This run uses the IHP SG13G2 PDK with a modified .lib file. The gates' delay, capacitance and power values were changed, so the results differ from those of the original IHP SG13G2. The other PDK files (.lef, .gds, wire RC) are unchanged.

File: src/rtl/aes_icipher_arb_pkg.sv
// Shared constants and types for the two-requester inverse-cipher arbiter.
// Nb/Nr mirror the AES-128 engine parameters.
package aes_icipher_arb_pkg;

  localparam int Nb     = 4;
  localparam int Nr     = 10;
  localparam int NBYTES = 4 * Nb;
  localparam int TMO    = Nr + 4;

  typedef logic [0:NBYTES-1][7:0] block_t;

  typedef enum logic [1:0] {IDLE, RUN, HOLD} arb_state_t;

  typedef struct packed {
    arb_state_t state;
    logic       id;
    logic       last;
    logic [3:0] cnt;
    logic       out_valid;
    logic       err;
  } arb_reg_t;

  // last=1 so requester 0 wins the first grant after reset
  localparam arb_reg_t REG_INIT = '{state: IDLE, id: 1'b0, last: 1'b1,
                                    cnt: 4'd0, out_valid: 1'b0, err: 1'b0};

endpackage

File: src/rtl/aes_icipher_arb.sv
// Round-robin arbiter/sequencer sharing one iterative inverse-cipher engine
// between two block requesters, with a one-entry result buffer and watchdog.
module aes_icipher_arb
  import aes_icipher_arb_pkg::*;
(
  input  logic                     clk,
  input  logic                     rst,
  input  logic [1:0]               Req_valid,
  output logic [1:0]               Req_ready,
  input  logic [0:NBYTES-1][7:0]   Req_data0,
  input  logic [0:NBYTES-1][7:0]   Req_data1,
  output logic                     Eng_enable,
  output logic [0:NBYTES-1][7:0]   Eng_data,
  input  logic                     Eng_ready,
  input  logic [0:NBYTES-1][7:0]   Eng_result,
  output logic                     Out_valid,
  input  logic                     Out_ready,
  output logic [0:NBYTES-1][7:0]   Out_data,
  output logic                     Out_id,
  output logic                     Err_out
);

  arb_reg_t r, rin;
  logic [1:0] gnt;
  logic       g_pick;
  logic       buf_load;
  block_t     out_buf;
  logic       out_id_q;

  // With both valid, favour the one not granted last; otherwise the lone one.
  function automatic logic rr_pick(input logic [1:0] v, input logic last);
    if (v == 2'b11) return ~last;
    return v[1];
  endfunction

  assign g_pick = rr_pick(Req_valid, r.last);

  always_comb begin
    rin      = r;
    gnt      = '0;
    buf_load = 1'b0;
    case (r.state)
      IDLE: begin
        if (|Req_valid && !r.out_valid && !rst) begin
          gnt[g_pick] = 1'b1;
          rin.id      = g_pick;
          rin.last    = g_pick;
          rin.cnt     = '0;
          rin.state   = RUN;
        end
      end
      RUN: begin
        rin.cnt = r.cnt + 4'd1;
        if (Eng_ready) begin
          buf_load      = 1'b1;
          rin.out_valid = 1'b1;
          rin.state     = HOLD;
        end else if (r.cnt == 4'(TMO - 2)) begin
          // cnt lags the cycle count by one, so err rises TMO cycles after grant
          rin.err   = 1'b1;
          rin.state = IDLE;
        end
      end
      HOLD: begin
        if (Out_ready) begin
          rin.out_valid = 1'b0;
          rin.state     = IDLE;
        end
      end
      default: rin.state = IDLE;
    endcase
  end

  always_ff @(posedge clk) begin
    r <= rst ? REG_INIT : rin;
  end

  always_ff @(posedge clk) begin
    if (rst) begin
      out_buf  <= '0;
      out_id_q <= 1'b0;
    end else if (buf_load) begin
      out_buf  <= Eng_result;
      out_id_q <= r.id;
    end
  end

  assign Req_ready  = gnt;
  assign Eng_enable = |gnt;
  assign Eng_data   = g_pick ? Req_data1 : Req_data0;
  assign Out_valid  = r.out_valid;
  assign Out_data   = out_buf;
  assign Out_id     = out_id_q;
  assign Err_out    = r.err;

endmodule
File: config.mk
export PLATFORM = ihp-sg13g2
export DESIGN_NAME = aes_icipher_arb
export DESIGN_NICKNAME = d
export VERILOG_FILES = /design/src/rtl/aes_icipher_arb_pkg.sv /design/src/rtl/aes_icipher_arb.sv
export SDC_FILE = /design/constraint.sdc
export NUM_CORES = 1
export LEC_CHECK = 0
export BUFFER_PORTS_ARGS = -buffer_cell sg13g2_buf_2
export CAP_MARGIN = 25
export CORE_MARGIN = 24
export CORE_UTILIZATION = 47
export DETAILED_ROUTE_END_ITERATION = 12
export GPL_ROUTABILITY_DRIVEN = 0
export LIB_FILES = /design/modified/sg13g2_stdcell_typ_1p20V_25C.lib
export PLACE_DENSITY = 0.88
export SYNTH_ARGS = -nofsm -noshare
export SYNTH_HDL_FRONTEND = slang
export SYNTH_SLANG_ARGS = --single-unit
export TNS_END_PERCENT = 50
File: constraint.sdc
create_clock -name clk -period 2.6 [get_ports clk]
set_clock_uncertainty 0.15 [all_clocks]
set_input_delay 0.39 -clock clk [delete_from_list [all_inputs] [get_ports clk]]
set_output_delay 0.39 -clock clk [all_outputs]
set_load 0.02 [all_outputs]
File: ihp-sg13g2_excerpts/config.mk
# From ihp-sg13g2/config.mk (excerpt)
# A value set with ?= is a default, which the design's own settings replace.
export DONT_USE_CELLS += \
sg13g2_lgcp_1 \
sg13g2_sighold \
sg13g2_slgcp_1 \
sg13g2_dfrbp_2
export MIN_ROUTING_LAYER    ?= Metal2
export MAX_ROUTING_LAYER    ?= Metal5
File: ihp-sg13g2_excerpts/tech.lef
# From ihp-sg13g2/lef/sg13g2_tech.lef (excerpt)
LAYER Metal2
  TYPE ROUTING ;
  DIRECTION VERTICAL ;
  PITCH 0.48 ;
  WIDTH 0.20 ;
END Metal2
LAYER Metal3
  TYPE ROUTING ;
  DIRECTION HORIZONTAL ;
  PITCH 0.42 ;
  WIDTH 0.20 ;
END Metal3
LAYER Metal4
  TYPE ROUTING ;
  DIRECTION VERTICAL ;
  PITCH 0.48 ;
  WIDTH 0.20 ;
END Metal4
LAYER Metal5
  TYPE ROUTING ;
  DIRECTION HORIZONTAL ;
  PITCH 0.42 ;
  WIDTH 0.20 ;
END Metal5
# From ihp-sg13g2/lef/sg13g2_stdcell.lef (excerpt)
SITE CoreSite
  CLASS CORE ;
  SIZE 0.48 BY 3.78 ;
END CoreSite
File: ihp-sg13g2_excerpts/setRC.tcl
# From ihp-sg13g2/setRC.tcl (excerpt)
# Resistance in kohm and capacitance in pF, per um of wire. Final timing uses extracted values instead.
set_layer_rc -layer Metal2 -resistance 2.53519E-03 -capacitance 1.69121E-04
set_layer_rc -layer Metal3 -resistance 1.54329E-03 -capacitance 1.82832E-04
set_layer_rc -layer Metal4 -resistance 6.31424E-04 -capacitance 1.66454E-04
set_layer_rc -layer Metal5 -resistance 6.84051E-04 -capacitance 8.57431E-05
set_wire_rc -signal -resistance 2.07259E-03 -capacitance 1.73072E-04
set_wire_rc -clock -resistance 2.48603E-03 -capacitance 1.44812E-04
File: ihp-sg13g2_excerpts/modified/cells.lib
/* modified .lib (not the original values) */
/* Excerpt of the modified library that the flow read. It holds, for a selection of cell families,
   the type with the most instances after synthesis (run 1). It also covers part of the worst setup
   path after synthesis (run 1). Some of that path's arcs have their delay table, with only the
   index points near the path's slews and loads. Of an arc's conditions, only those that set its
   delay on the path are kept. Further tables are examples, with their first few index points only.
   Other cells, attributes and tables are omitted. */
/* /design/modified/sg13g2_stdcell_typ_1p20V_25C.lib (modified) */
library (sg13g2_stdcell_typ_1p20V_25C) {
  delay_model : table_lookup;
  capacitive_load_unit (1,pf);
  leakage_power_unit : "1pW";
  time_unit : "1ns";
  voltage_unit : "1V";
  input_threshold_pct_fall : 50;
  input_threshold_pct_rise : 50;
  nom_voltage : 1.2;
  output_threshold_pct_fall : 50;
  output_threshold_pct_rise : 50;
  slew_lower_threshold_pct_fall : 20;
  slew_lower_threshold_pct_rise : 20;
  slew_upper_threshold_pct_fall : 80;
  slew_upper_threshold_pct_rise : 80;
  power_lut_template (POWER_7x7ds1) {
    variable_1 : input_transition_time;
    variable_2 : total_output_net_capacitance;
  }
  lu_table_template (TIMING_DELAY_7x7ds1) {
    variable_1 : input_net_transition;
    variable_2 : total_output_net_capacitance;
  }
  power_lut_template (passive_POWER_7x1ds1) {
    variable_1 : input_transition_time;
  }
  cell (sg13g2_a21oi_1) {
    area : 9.072;
    pin (Y) {
      direction : "output";
      function : "!((A1*A2)+B1)";
      timing () {
        related_pin : "B1";
        timing_sense : negative_unate;
        timing_type : combinational;
        when : "(A1 * !A2)";
        cell_rise (TIMING_DELAY_7x7ds1) {
          index_1 ("0.0186, 0.0966");
          index_2 ("0.001, 0.0234");
          values ( \
            "0.048677, 0.19567", \
            "0.0786216, 0.234431" \
          );
        }
      }
    }
    pin (A1) {
      direction : "input";
      capacitance : 0.00226044;
    }
    pin (A2) {
      direction : "input";
      capacitance : 0.00228712;
    }
    pin (B1) {
      direction : "input";
      capacitance : 0.00215872;
    }
  }
  cell (sg13g2_a21oi_2) {
    area : 14.5152;
    cell_leakage_power : 194.604;
    pin (Y) {
      direction : "output";
      function : "!((A1*A2)+B1)";
      internal_power () {
        related_pin : "B1";
        rise_power (POWER_7x7ds1) {
          index_1 ("0.0186, 0.0966, 0.174");
          index_2 ("0.001, 0.0468");
          values ( \
            "0.00487601, 0.00599776", \
            "0.00486093, 0.00551256", \
            "0.0053757, 0.00524378" \
          );
        }
      }
    }
    pin (A1) {
      direction : "input";
      capacitance : 0.00435978;
    }
    pin (A2) {
      direction : "input";
      capacitance : 0.00456021;
    }
    pin (B1) {
      direction : "input";
      capacitance : 0.00423008;
    }
  }
  cell (sg13g2_buf_1) {
    area : 7.2576;
    cell_leakage_power : 58.468;
    pin (X) {
      direction : "output";
      function : "A";
    }
    pin (A) {
      direction : "input";
      capacitance : 0.00244446;
    }
  }
  cell (sg13g2_buf_2) {
    area : 9.072;
    pin (X) {
      direction : "output";
      function : "A";
      timing () {
        related_pin : "A";
        timing_sense : positive_unate;
        timing_type : combinational;
        cell_rise (TIMING_DELAY_7x7ds1) {
          index_1 ("0.0186, 0.0966");
          index_2 ("0.001, 0.0468");
          values ( \
            "0.0611144, 0.13756", \
            "0.101924, 0.179548" \
          );
        }
      }
    }
    pin (A) {
      direction : "input";
      capacitance : 0.0028288;
    }
  }
  cell (sg13g2_buf_4) {
    area : 14.5152;
    pin (X) {
      direction : "output";
      function : "A";
      timing () {
        related_pin : "A";
        timing_sense : positive_unate;
        timing_type : combinational;
        cell_rise (TIMING_DELAY_7x7ds1) {
          index_1 ("0.0186, 0.0966");
          index_2 ("0.001, 0.0936");
          values ( \
            "0.0772403, 0.159654", \
            "0.122693, 0.206396" \
          );
        }
      }
    }
    pin (A) {
      direction : "input";
      capacitance : 0.00399832;
    }
  }
  cell (sg13g2_dfrbpq_1) {
    area : 48.9888;
    cell_leakage_power : 326.73;
    pin (Q) {
      direction : "output";
      function : "IQ";
      timing () {
        related_pin : "CLK";
        timing_sense : non_unate;
        timing_type : rising_edge;
        cell_rise (TIMING_DELAY_7x7ds1) {
          index_1 ("0.0186, 0.0966, 0.174");
          index_2 ("0.001, 0.0234, 0.039");
          values ( \
            "0.173506, 0.245927, 0.294008", \
            "0.21521, 0.288269, 0.336479", \
            "0.243703, 0.316628, 0.364825" \
          );
        }
      }
    }
    pin (CLK) {
      direction : "input";
      capacitance : 0.00210496;
      internal_power () {
        rise_power (passive_POWER_7x1ds1) {
          index_1 ("0.0186, 0.0966");
          values ( \
            "0.0187796, 0.0181228" \
          );
        }
      }
    }
    pin (D) {
      direction : "input";
      capacitance : 0.00107891;
    }
    pin (RESET_B) {
      direction : "input";
      capacitance : 0.00386586;
    }
    ff (IQ,IQN) {
      clear : "RESET_B'";
      clocked_on : "CLK";
      next_state : "D";
    }
  }
  cell (sg13g2_inv_1) {
    area : 5.4432;
    cell_leakage_power : 27.7214;
    pin (Y) {
      direction : "output";
      function : "!(A)";
      timing () {
        related_pin : "A";
        timing_sense : negative_unate;
        timing_type : combinational;
        cell_fall (TIMING_DELAY_7x7ds1) {
          index_1 ("0.0186, 0.0966");
          index_2 ("0.001, 0.0234");
          values ( \
            "0.0210768, 0.0764771", \
            "0.0420653, 0.124921" \
          );
        }
      }
    }
    pin (A) {
      direction : "input";
      capacitance : 0.00298215;
    }
  }
  cell (sg13g2_mux2_1) {
    area : 18.144;
    cell_leakage_power : 118.243;
    pin (X) {
      direction : "output";
      function : "(!S*A0)+(S*A1)";
      timing () {
        related_pin : "S";
        timing_sense : negative_unate;
        timing_type : combinational;
        when : "(A0 * !A1)";
        cell_fall (TIMING_DELAY_7x7ds1) {
          index_1 ("0.0966, 0.174");
          index_2 ("0.001, 0.0234");
          values ( \
            "0.192631, 0.266557", \
            "0.216458, 0.290251" \
          );
        }
      }
      internal_power () {
        related_pin : "S";
        rise_power (POWER_7x7ds1) {
          index_1 ("0.0186, 0.0966");
          index_2 ("0.001, 0.0234, 0.039");
          values ( \
            "0.0148859, 0.0155101, 0.0155552", \
            "0.0147361, 0.0153286, 0.0154244" \
          );
        }
      }
    }
    pin (A0) {
      direction : "input";
      capacitance : 0.00216883;
    }
    pin (A1) {
      direction : "input";
      capacitance : 0.00225;
    }
    pin (S) {
      direction : "input";
      capacitance : 0.00393924;
    }
  }
  cell (sg13g2_nand2_1) {
    area : 7.2576;
    cell_leakage_power : 51.9972;
    pin (Y) {
      direction : "output";
      function : "!(A*B)";
      timing () {
        related_pin : "A";
        timing_sense : negative_unate;
        timing_type : combinational;
        cell_rise (TIMING_DELAY_7x7ds1) {
          index_1 ("0.0186, 0.0966, 0.174");
          index_2 ("0.001, 0.0234");
          values ( \
            "0.029079, 0.111181", \
            "0.0559432, 0.165777", \
            "0.0693495, 0.209034" \
          );
        }
      }
    }
    pin (A) {
      direction : "input";
      capacitance : 0.00251076;
    }
    pin (B) {
      direction : "input";
      capacitance : 0.00259096;
    }
  }
  cell (sg13g2_nor2b_1) {
    area : 9.072;
    cell_leakage_power : 106.812;
    pin (Y) {
      direction : "output";
      function : "!(A+!B_N)";
      timing () {
        related_pin : "A";
        timing_sense : negative_unate;
        timing_type : combinational;
        cell_rise (TIMING_DELAY_7x7ds1) {
          index_1 ("0.0186, 0.0966, 0.174");
          index_2 ("0.001, 0.0234, 0.039");
          values ( \
            "0.0293173, 0.139513, 0.214352", \
            "0.0483509, 0.168789, 0.243724", \
            "0.0586115, 0.196546, 0.272662" \
          );
        }
      }
    }
    pin (A) {
      direction : "input";
      capacitance : 0.00216338;
    }
    pin (B_N) {
      direction : "input";
      capacitance : 0.00167679;
    }
  }
  cell (sg13g2_o21ai_1) {
    area : 9.072;
    cell_leakage_power : 96.2464;
    pin (Y) {
      direction : "output";
      function : "!((A1+A2)*B1)";
      timing () {
        related_pin : "A1";
        timing_sense : negative_unate;
        timing_type : combinational;
        cell_rise (TIMING_DELAY_7x7ds1) {
          index_1 ("0.0186, 0.0966");
          index_2 ("0.001, 0.0234");
          values ( \
            "0.0614942, 0.205737", \
            "0.0877204, 0.235549" \
          );
        }
      }
    }
    pin (A1) {
      direction : "input";
      capacitance : 0.0030344;
    }
    pin (A2) {
      direction : "input";
      capacitance : 0.00300654;
    }
    pin (B1) {
      direction : "input";
      capacitance : 0.00288867;
    }
  }
  cell (sg13g2_or2_1) {
    area : 9.072;
    cell_leakage_power : 93.0649;
    pin (X) {
      direction : "output";
      function : "(A+B)";
      timing () {
        related_pin : "A";
        timing_sense : positive_unate;
        timing_type : combinational;
        cell_rise (TIMING_DELAY_7x7ds1) {
          index_1 ("0.0186, 0.0966");
          index_2 ("0.001, 0.0234");
          values ( \
            "0.059185, 0.128458", \
            "0.0982069, 0.168029" \
          );
        }
      }
    }
    pin (A) {
      direction : "input";
      capacitance : 0.00266625;
    }
    pin (B) {
      direction : "input";
      capacitance : 0.00248089;
    }
  }
  cell (sg13g2_tiehi) {
    area : 7.2576;
    cell_leakage_power : 44.7109;
    pin (L_HI) {
      direction : "output";
      function : "1";
    }
  }
}
(results with the modified .lib)
==> After elaboration in Yosys (flattened, before gate mapping) <==
Cells that the tools add are included.
{ "totals": {"ff_bits": 139, "output_inout_bits": 262} }
{ "op_classes": {"reduce_logical": 15, "n_eq_ne": 8, "mux": 19, "bitwise": 2, "n_addsub": 1, "order_cmp": 2} }
{ "op_table": {"columns": ["op", "count"], "rows": [
  ["$mux W128", 1],
  ["$mux W2", 5],
  ["$reduce_and A3 Y1", 3],
  ["$mux W1", 8],
  ["$mux W8", 1],
  ["$pmux W4 S2", 1],
  ["$ne A2 B2 Y1 const B", 3],
  ["$pmux W2 S3", 1],
  ["$add A4 B1 Y4 const B", 1],
  ["$eq A2 B2 Y1 const B", 2],
  ["$eq A4 B4 Y1 const B", 1],
  ["$reduce_and A2 Y1", 2],
  ["$reduce_bool A2 Y1", 2],
  ["$reduce_or A2 Y1", 2],
  ["$logic_and A1 B1 Y1", 3],
  ["$ne A3 B3 Y1 const B", 1],
  ["$eq A2 B1 Y1 const B", 1],
  ["$logic_not A1 Y1", 2],
  ["$logic_not A2 Y1", 1],
  ["$lt A1 B2 Y1 const B", 1],
  ["$not A1 Y1", 2],
  ["$pmux W1 S2", 1],
  ["$demux W1 S1", 1],
  ["$ge A1 B1 Y1 const B", 1]
]} }

==> Logic depth before layout (Yosys ltp) <==
Gate-level depths: netlist (run 1).
{ "logic_depth": {"depth_word": 10, "depth_mapped": 8, "depth_no_buf": 4} }

==> Worst setup path before layout (run 1) <==
Ideal clock, no wire load.
{ "synth_path": {"path_kind": "input to output", "start": "input Req_valid[1]", "end": "output Eng_data[100] in the netlist's numbering", "setup_slack_ps": 981, "t_arrival_ps": 1079, "stages": 6, "n_path_buf": 3, "cell_sequence": "inv_1 -> a21oi_1 -> buf_2 -> buf_4 -> buf_2 -> mux2_1"} }
{ "synth_rtl": {"columns": ["element", "line", "text"], "rows": [
  ["start, declared", "aes_icipher_arb.sv:8", "input logic [1:0] Req_valid,"],
  ["end, declared", "aes_icipher_arb.sv:13", "output logic [0:NBYTES-1][7:0] Eng_data,"]
]} }

==> The excerpt's cells in the synthesized netlist (run 1) <==
{ "synth_cell_usage": {"columns": ["cell", "count", "total_area_um2"], "rows": [
  ["nand2_1", 162, 1175.7],
  ["dfrbpq_1", 139, 6809.4],
  ["mux2_1", 128, 2322.4],
  ["a21oi_2", 99, 1437.0],
  ["a21oi_1", 45, 408.2],
  ["buf_1", 17, 123.4],
  ["buf_2", 14, 127.0],
  ["inv_1", 7, 38.1],
  ["buf_4", 6, 87.1],
  ["o21ai_1", 6, 54.4],
  ["nor2b_1", 5, 45.4],
  ["or2_1", 4, 36.3],
  ["tiehi", 1, 7.3],
  ["other types (11)", 143, 2150.1],
  ["all cells", 776, 14821.8]
]} }

==> Cell delays on the worst setup path before layout (run 1) <==
Ideal clock, no wire load.
{ "synth_path_start": {"path_kind": "input to output", "input_arrival_ns": 0.3900} }
{ "synth_arcs": {"columns": ["cell", "arc", "edge_in_out", "input_transition_ns", "output_load_pF", "cell_delay_ns", "t_out_ns"], "rows": [
  ["inv_1", "A to Y", "rise to fall", 0.0000, 0.0021, 0.0185, 0.4085],
  ["a21oi_1", "B1 to Y", "fall to rise", 0.0107, 0.0029, 0.0579, 0.4664],
  ["buf_2", "A to X", "rise to rise", 0.0546, 0.0120, 0.0984, 0.5648],
  ["buf_4", "A to X", "rise to rise", 0.0410, 0.0288, 0.1151, 0.6799],
  ["buf_2", "A to X", "rise to rise", 0.0504, 0.0398, 0.1428, 0.8228],
  ["mux2_1", "S to X", "rise to fall", 0.0989, 0.0200, 0.2560, 1.0788]
]} }
{ "synth_path_end": {"t_arrival_ns": 1.0788, "t_required_ns": 2.0600, "setup_slack_ns": 0.9812} }

(results with the modified .lib)
==> results.sh, run 1 <==
export IMPL_cts_tree="done"
export IMPL_num_rows=46
export IMPL_p_comb_frac=0.142
export IMPL_antenna_cells=0
export IMPL_grt_use_total=0.154
export IMPL_num_vias=9130
export IMPL_p_int_mw=7.65
export IMPL_peakVddDrop_mv=7.09
export IMPL_hold_slack_ns=0.0224
export IMPL_path_common_cell="buf_1"
export IMPL_grt_pass1_wl_um=83000
export IMPL_finalMaxSlewViolations=0
export IMPL_core_area_um2=30800
export IMPL_cp_cell_sequence="a21oi_1, buf_8, buf_1, buf_1, buf_1, mux2_1, buf_2"
export IMPL_preCtsSetupSlack_ns=0.435
export IMPL_cp_required_ns=2.06
export IMPL_grt_pass1_vias=8870
export IMPL_first_pass_iters=4
export IMPL_totalWireLength_um=63300
export IMPL_pwr_share_clk=0.283
export IMPL_ys_ff_latch=139
export IMPL_postCtsSetupBuffers=0
export IMPL_p_leak_nw=463
export IMPL_status="finished, violations left"
export IMPL_syn_to_final_growth_pct=56.4
export IMPL_switching_power_mw=1.46
export IMPL_max_cap_violations=0
export IMPL_crit_slowest_cell="buf_1"
export IMPL_hold_path_class="in -> reg"
export IMPL_slew_headroom=0.889
export IMPL_yosys_warnings=1
export IMPL_synth_top_area_frac=0.459
export IMPL_max_freq_mhz=430
export IMPL_die_area_um2=50900
export IMPL_critPathMaxStageDelay_ns=0.25
export IMPL_setup_viol=0
export IMPL_worst_slack_ns=0.274
export IMPL_arrival_ns=1.79
export IMPL_layout_min_cycle_time_ns=2.33
export IMPL_cts_hold_buffers=9
export IMPL_postPlaceCellArea_um2=21200
export IMPL_fill_cells=1304
export IMPL_cts_buffer_depth=3
export IMPL_ys_top_cells_by_area="dfrbpq_1, mux2_1, a21oi_2, nand2_1, nand2_2"
export IMPL_clock_root_buffer="buf_8"
export IMPL_finalInstanceArea_um2=23200
export IMPL_grt_ovfl_total=0
export IMPL_criticalPathCategory="reg -> out"
export IMPL_netlist_instances=776
export IMPL_syn_area_per_cell_um2=19.1
export IMPL_tapCellCount=0
export IMPL_drtIter0Drc=706
export IMPL_postRouteAntennaNets=0
export IMPL_cts_resized=0
export IMPL_cts_sinks=139
export IMPL_fin_crit_sh=0.894
export IMPL_post_drt_wl_per_cell_um=37.7
export IMPL_total_power_mw=9.11
export IMPL_placed_cells=1595
export IMPL_p_seq_frac=0.575
export IMPL_fin_nets=2059
export IMPL_end_kind="output pin"
export IMPL_synth_distinct_cells=24
export IMPL_synth_most_common_cell="nand2_1"
export IMPL_sw_frac_of_total=0.160
export IMPL_drv_fanout=1
export IMPL_via_per_inst=5.44
export IMPL_ys_dominant_reg_cell="dfrbpq_1"
export IMPL_die_y_um=226
export IMPL_antenna_found_initial=0
export IMPL_yosysTopAreaCell="dfrbpq_1"
export IMPL_final_util=0.753
export IMPL_setup_tns_ns=0
export IMPL_io_buffers=651
export IMPL_rsz0062_at_grt="false"
export IMPL_hold_viol=0
export IMPL_violations="fanout limit"
export IMPL_numCtsBuffers=49
export IMPL_multiInputGateArea_um2=6730
export IMPL_drive_above_1_share=0.541
export IMPL_synth_cell_area_um2=14800
export IMPL_seq_area_um2=6810
export IMPL_path_clk_slew_ns=0.03
export IMPL_ys_top_cells_by_count="nand2_1, dfrbpq_1, mux2_1"
export IMPL_power_density_nw_per_um2=393
export IMPL_grt_max_degree=17
export IMPL_start_util=0.481
export IMPL_die_w_um=226
export IMPL_dp_hpwl_um=54100
export IMPL_tightestPinTransition_ns=0.279
export IMPL_yosysSeqAreaShare=0.459
export IMPL_insertion_delay_ns=0.41
export IMPL_cp_start_kind="flop"
export IMPL_boundaryPins=652
export IMPL_drc=0
export IMPL_worst_path_max_fanout=8
export IMPL_fin_cells=1678
export IMPL_htreeDepth=5
layer usage:
layer   vias up  wire [um]  global-route usage
Metal5        -        155            0.000953
Metal4       15       3580              0.0119
Metal3      406      29000               0.253
Metal2     4346      30500               0.364
Metal1     4363          -                   -
layout make-up:
type | instances | area share
repair buffers | 768 | 0.302
multi-input cells | 565 | 0.290
tie cells | 139 | 0.0435
clock buffers | 60 | 0.0683
flip-flops and latches | 139 | 0.294
inverters | 7 | 0.00164
power by group through the flow:
stage	logic, mW	clock network (mW)	registers, mW
finish	1.30	2.58	5.23
global placement	1.22	0	5.27
detailed placement	1.24	0	5.27
CTS	1.26	2.59	5.23
global route	1.36	2.71	5.24
floorplan	0.730	0	5.32
placed cells by master (no fill, tap or decap), drive strengths merged, types with 3 or more instances in the layout:
master / count
nor2b: 5
inv: 7
a21oi: 144
buf: 805
o21ai: 6
or2: 4
tiehi: 139
dfrbpq: 139
nor3: 3
nand2: 261
dlygate4sd3: 23
nor2: 5
mux2: 128
path summary, 6_finish.rpt:
check	to	start	slack [ns]	cells past startpoint
max	Eng_data[82]	r[6]	0.27	7
min	Out_data[4]	Eng_result[4]	0.02	3
max reg2reg	Out_data[61]	r[9]	0.81	6
min reg2reg	r[7]	r[7]	0.17	2
sequential cells by signal (all words and copies together) (netlist names):
signal / count
Out_id: 1
r: 8
Out_data: 128
Err_out: 1
Out_valid: 1
kinds of logic after synthesis:
kind of cell / after synthesis / share of synthesized area
flops: 139 / 0.459
other cells: 1 / 0.000490
mux: 128 / 0.157
compound gates: 151 / 0.129
simple gates: 286 / 0.168
buf+inv: 71 / 0.0859
critical path, delay by kind of cell, from the launching register on:
| kind | cells | cell delay, ns |
|---|---|---|
| AOI/OAI and AO/OA | 1 | 0.13 |
| buffers and inverters | 5 | 0.80 |
| DFF | 1 | 0.20 |
| muxes | 1 | 0.24 |
Note: power is estimated with default switching activity, not from simulation.
==> run 2, diff against run 1 <==
- CELL_PAD_IN_SITES_DETAIL_PLACEMENT: default -> 1
- CELL_PAD_IN_SITES_GLOBAL_PLACEMENT: default -> 2
- CORE_UTILIZATION: 47 -> 28
- PLACE_DENSITY: 0.88 -> default
- PLACE_DENSITY_LB_ADDON: default -> 0.1
(results with the modified .lib)
==> results.sh, run 2 (same netlist as run 1, synthesis figures left out) <==
export IMPL_worst_path_max_fanout=8
export IMPL_cts_resized=0
export IMPL_drtIter0Drc=412
export IMPL_metal4_length_um=1670
export IMPL_start_util=0.284
export IMPL_setup_tns_ns=0
export IMPL_power_density_nw_per_um2=378
export IMPL_setup_viol=0
export IMPL_max_cap_violations=0
export IMPL_hold_slack_ns=0.0242
export IMPL_status="finished, violations left"
export IMPL_layout_min_cycle_time_ns=2.28
export IMPL_hold_viol=0
export IMPL_postRouteAntennaNets=0
export IMPL_numCtsBuffers=49
export IMPL_tapCellCount=0
export IMPL_drive_above_1_share=0.521
export IMPL_final_common_cell="buf_2"
export IMPL_largest_reg_flops=128
export IMPL_antenna_found_initial=0
export IMPL_slew_headroom=0.895
export IMPL_die_area_um2=77300
export IMPL_postPlaceCellArea_um2=21300
export IMPL_grt_pass1_vias=9639
export IMPL_htreeDepth=5
export IMPL_rr_endpoint="Out_data[41]"
export IMPL_rsz0062_at_grt="false"
export IMPL_layout_common_cells="buf_2, nand2_1, dfrbpq_1, tiehi, mux2_1"
export IMPL_finalInstanceArea_um2=24300
export IMPL_cts_sinks=139
export IMPL_rr_worst_depth=6
export IMPL_cts_buffer_depth=3
export IMPL_cp_required_ns=2.06
export IMPL_end_kind="output pin"
export IMPL_dp_hpwl_um=61000
export IMPL_max_freq_mhz=440
export IMPL_drc=0
export IMPL_min_to="Out_data[67]"
export IMPL_insertion_delay_ns=0.42
export IMPL_violations="fanout limit"
export IMPL_p_leak_nw=1290
export IMPL_cp_start_kind="flop"
export IMPL_boundaryPins=652
export IMPL_post_drt_wl_per_cell_um=39.8
export IMPL_finalMaxSlewViolations=0
export IMPL_die_y_um=278
export IMPL_num_rows=60
export IMPL_tightestPinTransition_ns=0.263
export IMPL_fin_nets=2130
export IMPL_via_per_inst=5.06
export IMPL_peakVddDrop_mv=10.1
export IMPL_grt_pass1_wl_um=91000
export IMPL_core_area_um2=52100
export IMPL_die_w_um=278
export IMPL_path_clk_slew_ns=0.03
export IMPL_grt_ovfl_total=0
export IMPL_grt_use_total=0.112
export IMPL_wl_metal3_um=32900
export IMPL_io_buffers=651
export IMPL_r2r_slack_ns=0.82
export IMPL_cts_hold_buffers=83
export IMPL_criticalPathCategory="reg -> out"
export IMPL_arrival_ns=1.74
export IMPL_syn_to_final_growth_pct=64.2
export IMPL_hold_path_class="in -> reg"
export IMPL_clock_root_buffer="buf_8"
export IMPL_r2r_start="r[9]"
export IMPL_worstHoldStart="Eng_result[67]"
export IMPL_postCtsSetupBuffers=0
export IMPL_wl_metal2_um=35000
export IMPL_first_pass_iters=5
export IMPL_hold_depth=3
export IMPL_cts_tree="done"
export IMPL_totalWireLength_um=69600
export IMPL_antenna_cells=0
export IMPL_drv_fanout=1
export IMPL_num_vias=8850
export IMPL_grt_max_degree=17
export IMPL_fin_crit_sh=0.875
[run 2: cell count changes in the layout (fill, tap and decap cells not counted), sizes merged]
cell / before / now
dlygate4sd3: 23 / 92
buf: 805 / 807
[run 2: per-stage QoR]
stage	setup slack, ns	std cells	total power, mW	util
after floorplan	0.981	914	6.05	-
after global placement	0.511	1597	6.54	0.408
after detailed placement	0.445	1597	6.55	0.408
after CTS	0.285	1740	9.25	0.464
after global routing	0.197	1749	9.46	0.467
final	0.325	1749	9.19	0.467
[run 2: final cells by class]
class                      instances  area [um2]
clock buffer                      60        1580
multi-input combinational        565        6730
timing repair buffer             839        8170
fill                            3653       27800
inverter                           7        38.1
tie                              139        1010
sequential                       139        6810
[run 2: power breakdown]
part	internal [mW]	total [mW]	switching, mW
combinational	0.706	1.36	0.654
clock	1.82	2.60	0.786
sequential	5.18	5.23	0.0459
[run 2: worst max-delay path by stage]
stage,from,endpoint,slack (ns),cells past startpoint
2_1_floorplan,Req_valid[1],Eng_data[100],0.98,6
3_3_place_gp,Req_valid[1],Eng_data[63],0.51,8
3_5_place_dp,Req_valid[1],Eng_data[63],0.44,8
4_1_cts,r[6],Eng_data[63],0.28,6
5_1_grt,r[6],Eng_data[63],0.20,6
6_report,r[6],Eng_data[50],0.32,6
[run 2: worst max-delay path: stages, from the launching register on]
cell and delay [ns]:
dfrbpq_1 0.20, a21oi_1 0.16, buf_8 0.14, buf_1 0.20, buf_1 0.25, mux2_1 0.24
buf_2 0.14
[run 2: per-layer routing]
| metal | GRT usage | up-vias | part of all wire |
|---|---|---|---|
| Metal1 | - | 4512 | - |
| Metal2 | 0.259 | 4208 | 0.50 |
| Metal3 | 0.192 | 128 | 0.47 |
| Metal4 | 0.00462 | 2 | 0.024 |
| Metal5 | 0 | - | 0.00039 |
==> run 3, diff against run 2 <==
- CELL_PAD_IN_SITES_GLOBAL_PLACEMENT: 2 -> 1
- CORE_UTILIZATION: 28 -> 35
(results with the modified .lib)
==> results.sh, run 3 (same netlist as run 1, synthesis figures left out) <==
export IMPL_status="finished, violations left"
export IMPL_violations="fanout limit"
export IMPL_cts_sinks=139
export IMPL_cp_required_ns=2.06
export IMPL_hold_viol=0
export IMPL_p_seq_frac=0.570
export IMPL_start_util=0.360
export IMPL_antenna_found_initial=0
export IMPL_hold_path_class="in -> reg"
export IMPL_grt_pass1_wl_um=92200
export IMPL_syn_to_final_growth_pct=62.6
export IMPL_path_clk_slew_ns=0.03
export IMPL_finalInstanceArea_um2=24100
export IMPL_grt_max_degree=17
export IMPL_drive_above_1_share=0.525
export IMPL_finalMaxSlewViolations=0
export IMPL_first_pass_iters=5
export IMPL_drtIter0Drc=564
export IMPL_rsz0062_at_grt="false"
export IMPL_grt_ovfl_total=0
export IMPL_peakVddDrop_mv=5.98
export IMPL_clock_root_buffer="buf_8"
export IMPL_cp_start_kind="flop"
export IMPL_cts_resized=0
export IMPL_post_drt_wl_per_cell_um=40.2
export IMPL_max_cap_violations=0
export IMPL_arrival_ns=1.83
export IMPL_sw_frac_of_total=0.161
export IMPL_postRouteAntennaNets=0
export IMPL_grt_pass1_vias=9549
export IMPL_criticalPathCategory="reg -> out"
export IMPL_p_comb_frac=0.148
export IMPL_dp_hpwl_um=60200
export IMPL_layout_min_cycle_time_ns=2.37
export IMPL_num_vias=9132
export IMPL_pwr_share_clk=0.281
export IMPL_fin_nets=2115
export IMPL_die_y_um=254
export IMPL_fin_crit_sh=0.913
export IMPL_hold_slack_ns=0.0275
export IMPL_p_int_mw=7.69
export IMPL_final_common_cell="buf_2"
export IMPL_setup_tns_ns=0
export IMPL_die_w_um=254
export IMPL_cts_tree="done"
export IMPL_multiInputGateArea_um2=6730
export IMPL_num_rows=53
export IMPL_slew_headroom=0.852
export IMPL_p_leak_nw=769
export IMPL_power_density_nw_per_um2=381
export IMPL_grt_use_total=0.136
export IMPL_worst_path_max_fanout=8
export IMPL_wl_metal3_um=31800
export IMPL_cts_hold_buffers=69
export IMPL_setup_viol=0
export IMPL_via_per_inst=5.27
export IMPL_drc=0
export IMPL_end_kind="output pin"
export IMPL_io_buffers=651
export IMPL_boundaryPins=652
export IMPL_insertion_delay_ns=0.42
export IMPL_largest_reg_flops=128
export IMPL_switching_power_mw=1.48
export IMPL_tightestPinTransition_ns=0.371
export IMPL_postCtsSetupBuffers=0
export IMPL_max_freq_mhz=421
export IMPL_seq_area_um2=6810
export IMPL_wl_metal2_um=34800
export IMPL_postPlaceCellArea_um2=21200
export IMPL_layout_common_cells="buf_2, nand2_1, dfrbpq_1, tiehi, mux2_1"
export IMPL_tapCellCount=0
export IMPL_drv_fanout=1
export IMPL_htreeDepth=5
export IMPL_die_area_um2=64400
export IMPL_numCtsBuffers=49
export IMPL_cts_buffer_depth=3
export IMPL_core_area_um2=41200
export IMPL_antenna_cells=0
export IMPL_totalWireLength_um=69700
export IMPL_metal4_length_um=3080
export IMPL_fill_cells=2813
==> run 3: power by group through the flow <==
stage	clock [mW]	sequential [mW]	combinational, mW
after floorplan	0	5.32	0.730
after global placement	0	5.27	1.25
after detailed placement	0	5.27	1.27
after CTS	2.62	5.23	1.34
after global routing	2.73	5.24	1.44
final	2.58	5.23	1.36
==> run 3: final timing paths <==
check | cells past startpoint | slack, ns | endpoint | startpoint
hold reg to reg | 2 | 0.17 | Err_out | Err_out
setup / recovery | 7 | 0.23 | Eng_data[0] | r[6]
hold / removal | 3 | 0.03 | Out_data[106] | Eng_result[106]
setup reg to reg | 7 | 0.74 | Out_data[66] | r[8]
==> run 3: metrics by stage <==
step / power (mW) / instances / worst slack (ns) / utilization
6_report: 9.17 / 1734 / 0.225 / 0.585
5_1_grt: 9.41 / 1734 / 0.0471 / 0.585
4_1_cts: 9.19 / 1725 / 0.234 / 0.582
3_5_place_dp: 6.54 / 1596 / 0.442 / 0.516
3_3_place_gp: 6.52 / 1595 / 0.503 / 0.516
2_1_floorplan: 6.05 / 914 / 0.981 / -
==> run 3: worst max-delay path, cell delays in order, from the launching register on <==
cell,delay (ns)
dfrbpq_1,0.21
a21oi_1,0.19
buf_8,0.15
buf_2,0.15
buf_1,0.13
buf_1,0.22
mux2_1,0.25
buf_2,0.12
==> run 3: cell type report <==
class | instances | area share
multi-input cells | 565 | 0.279
flip-flops and latches | 139 | 0.283
inverters | 7 | 0.00158
repair buffers | 824 | 0.329
clock buffers | 60 | 0.0657
tie cells | 139 | 0.0419
==> run 3: layer usage <==
layer   vias up  global-route usage  part of all wire
Metal1     4487                   -                 -
Metal2     4371               0.328              0.50
Metal5        -                   0          0.000014
Metal3      272               0.222              0.46
Metal4        2             0.00575             0.044
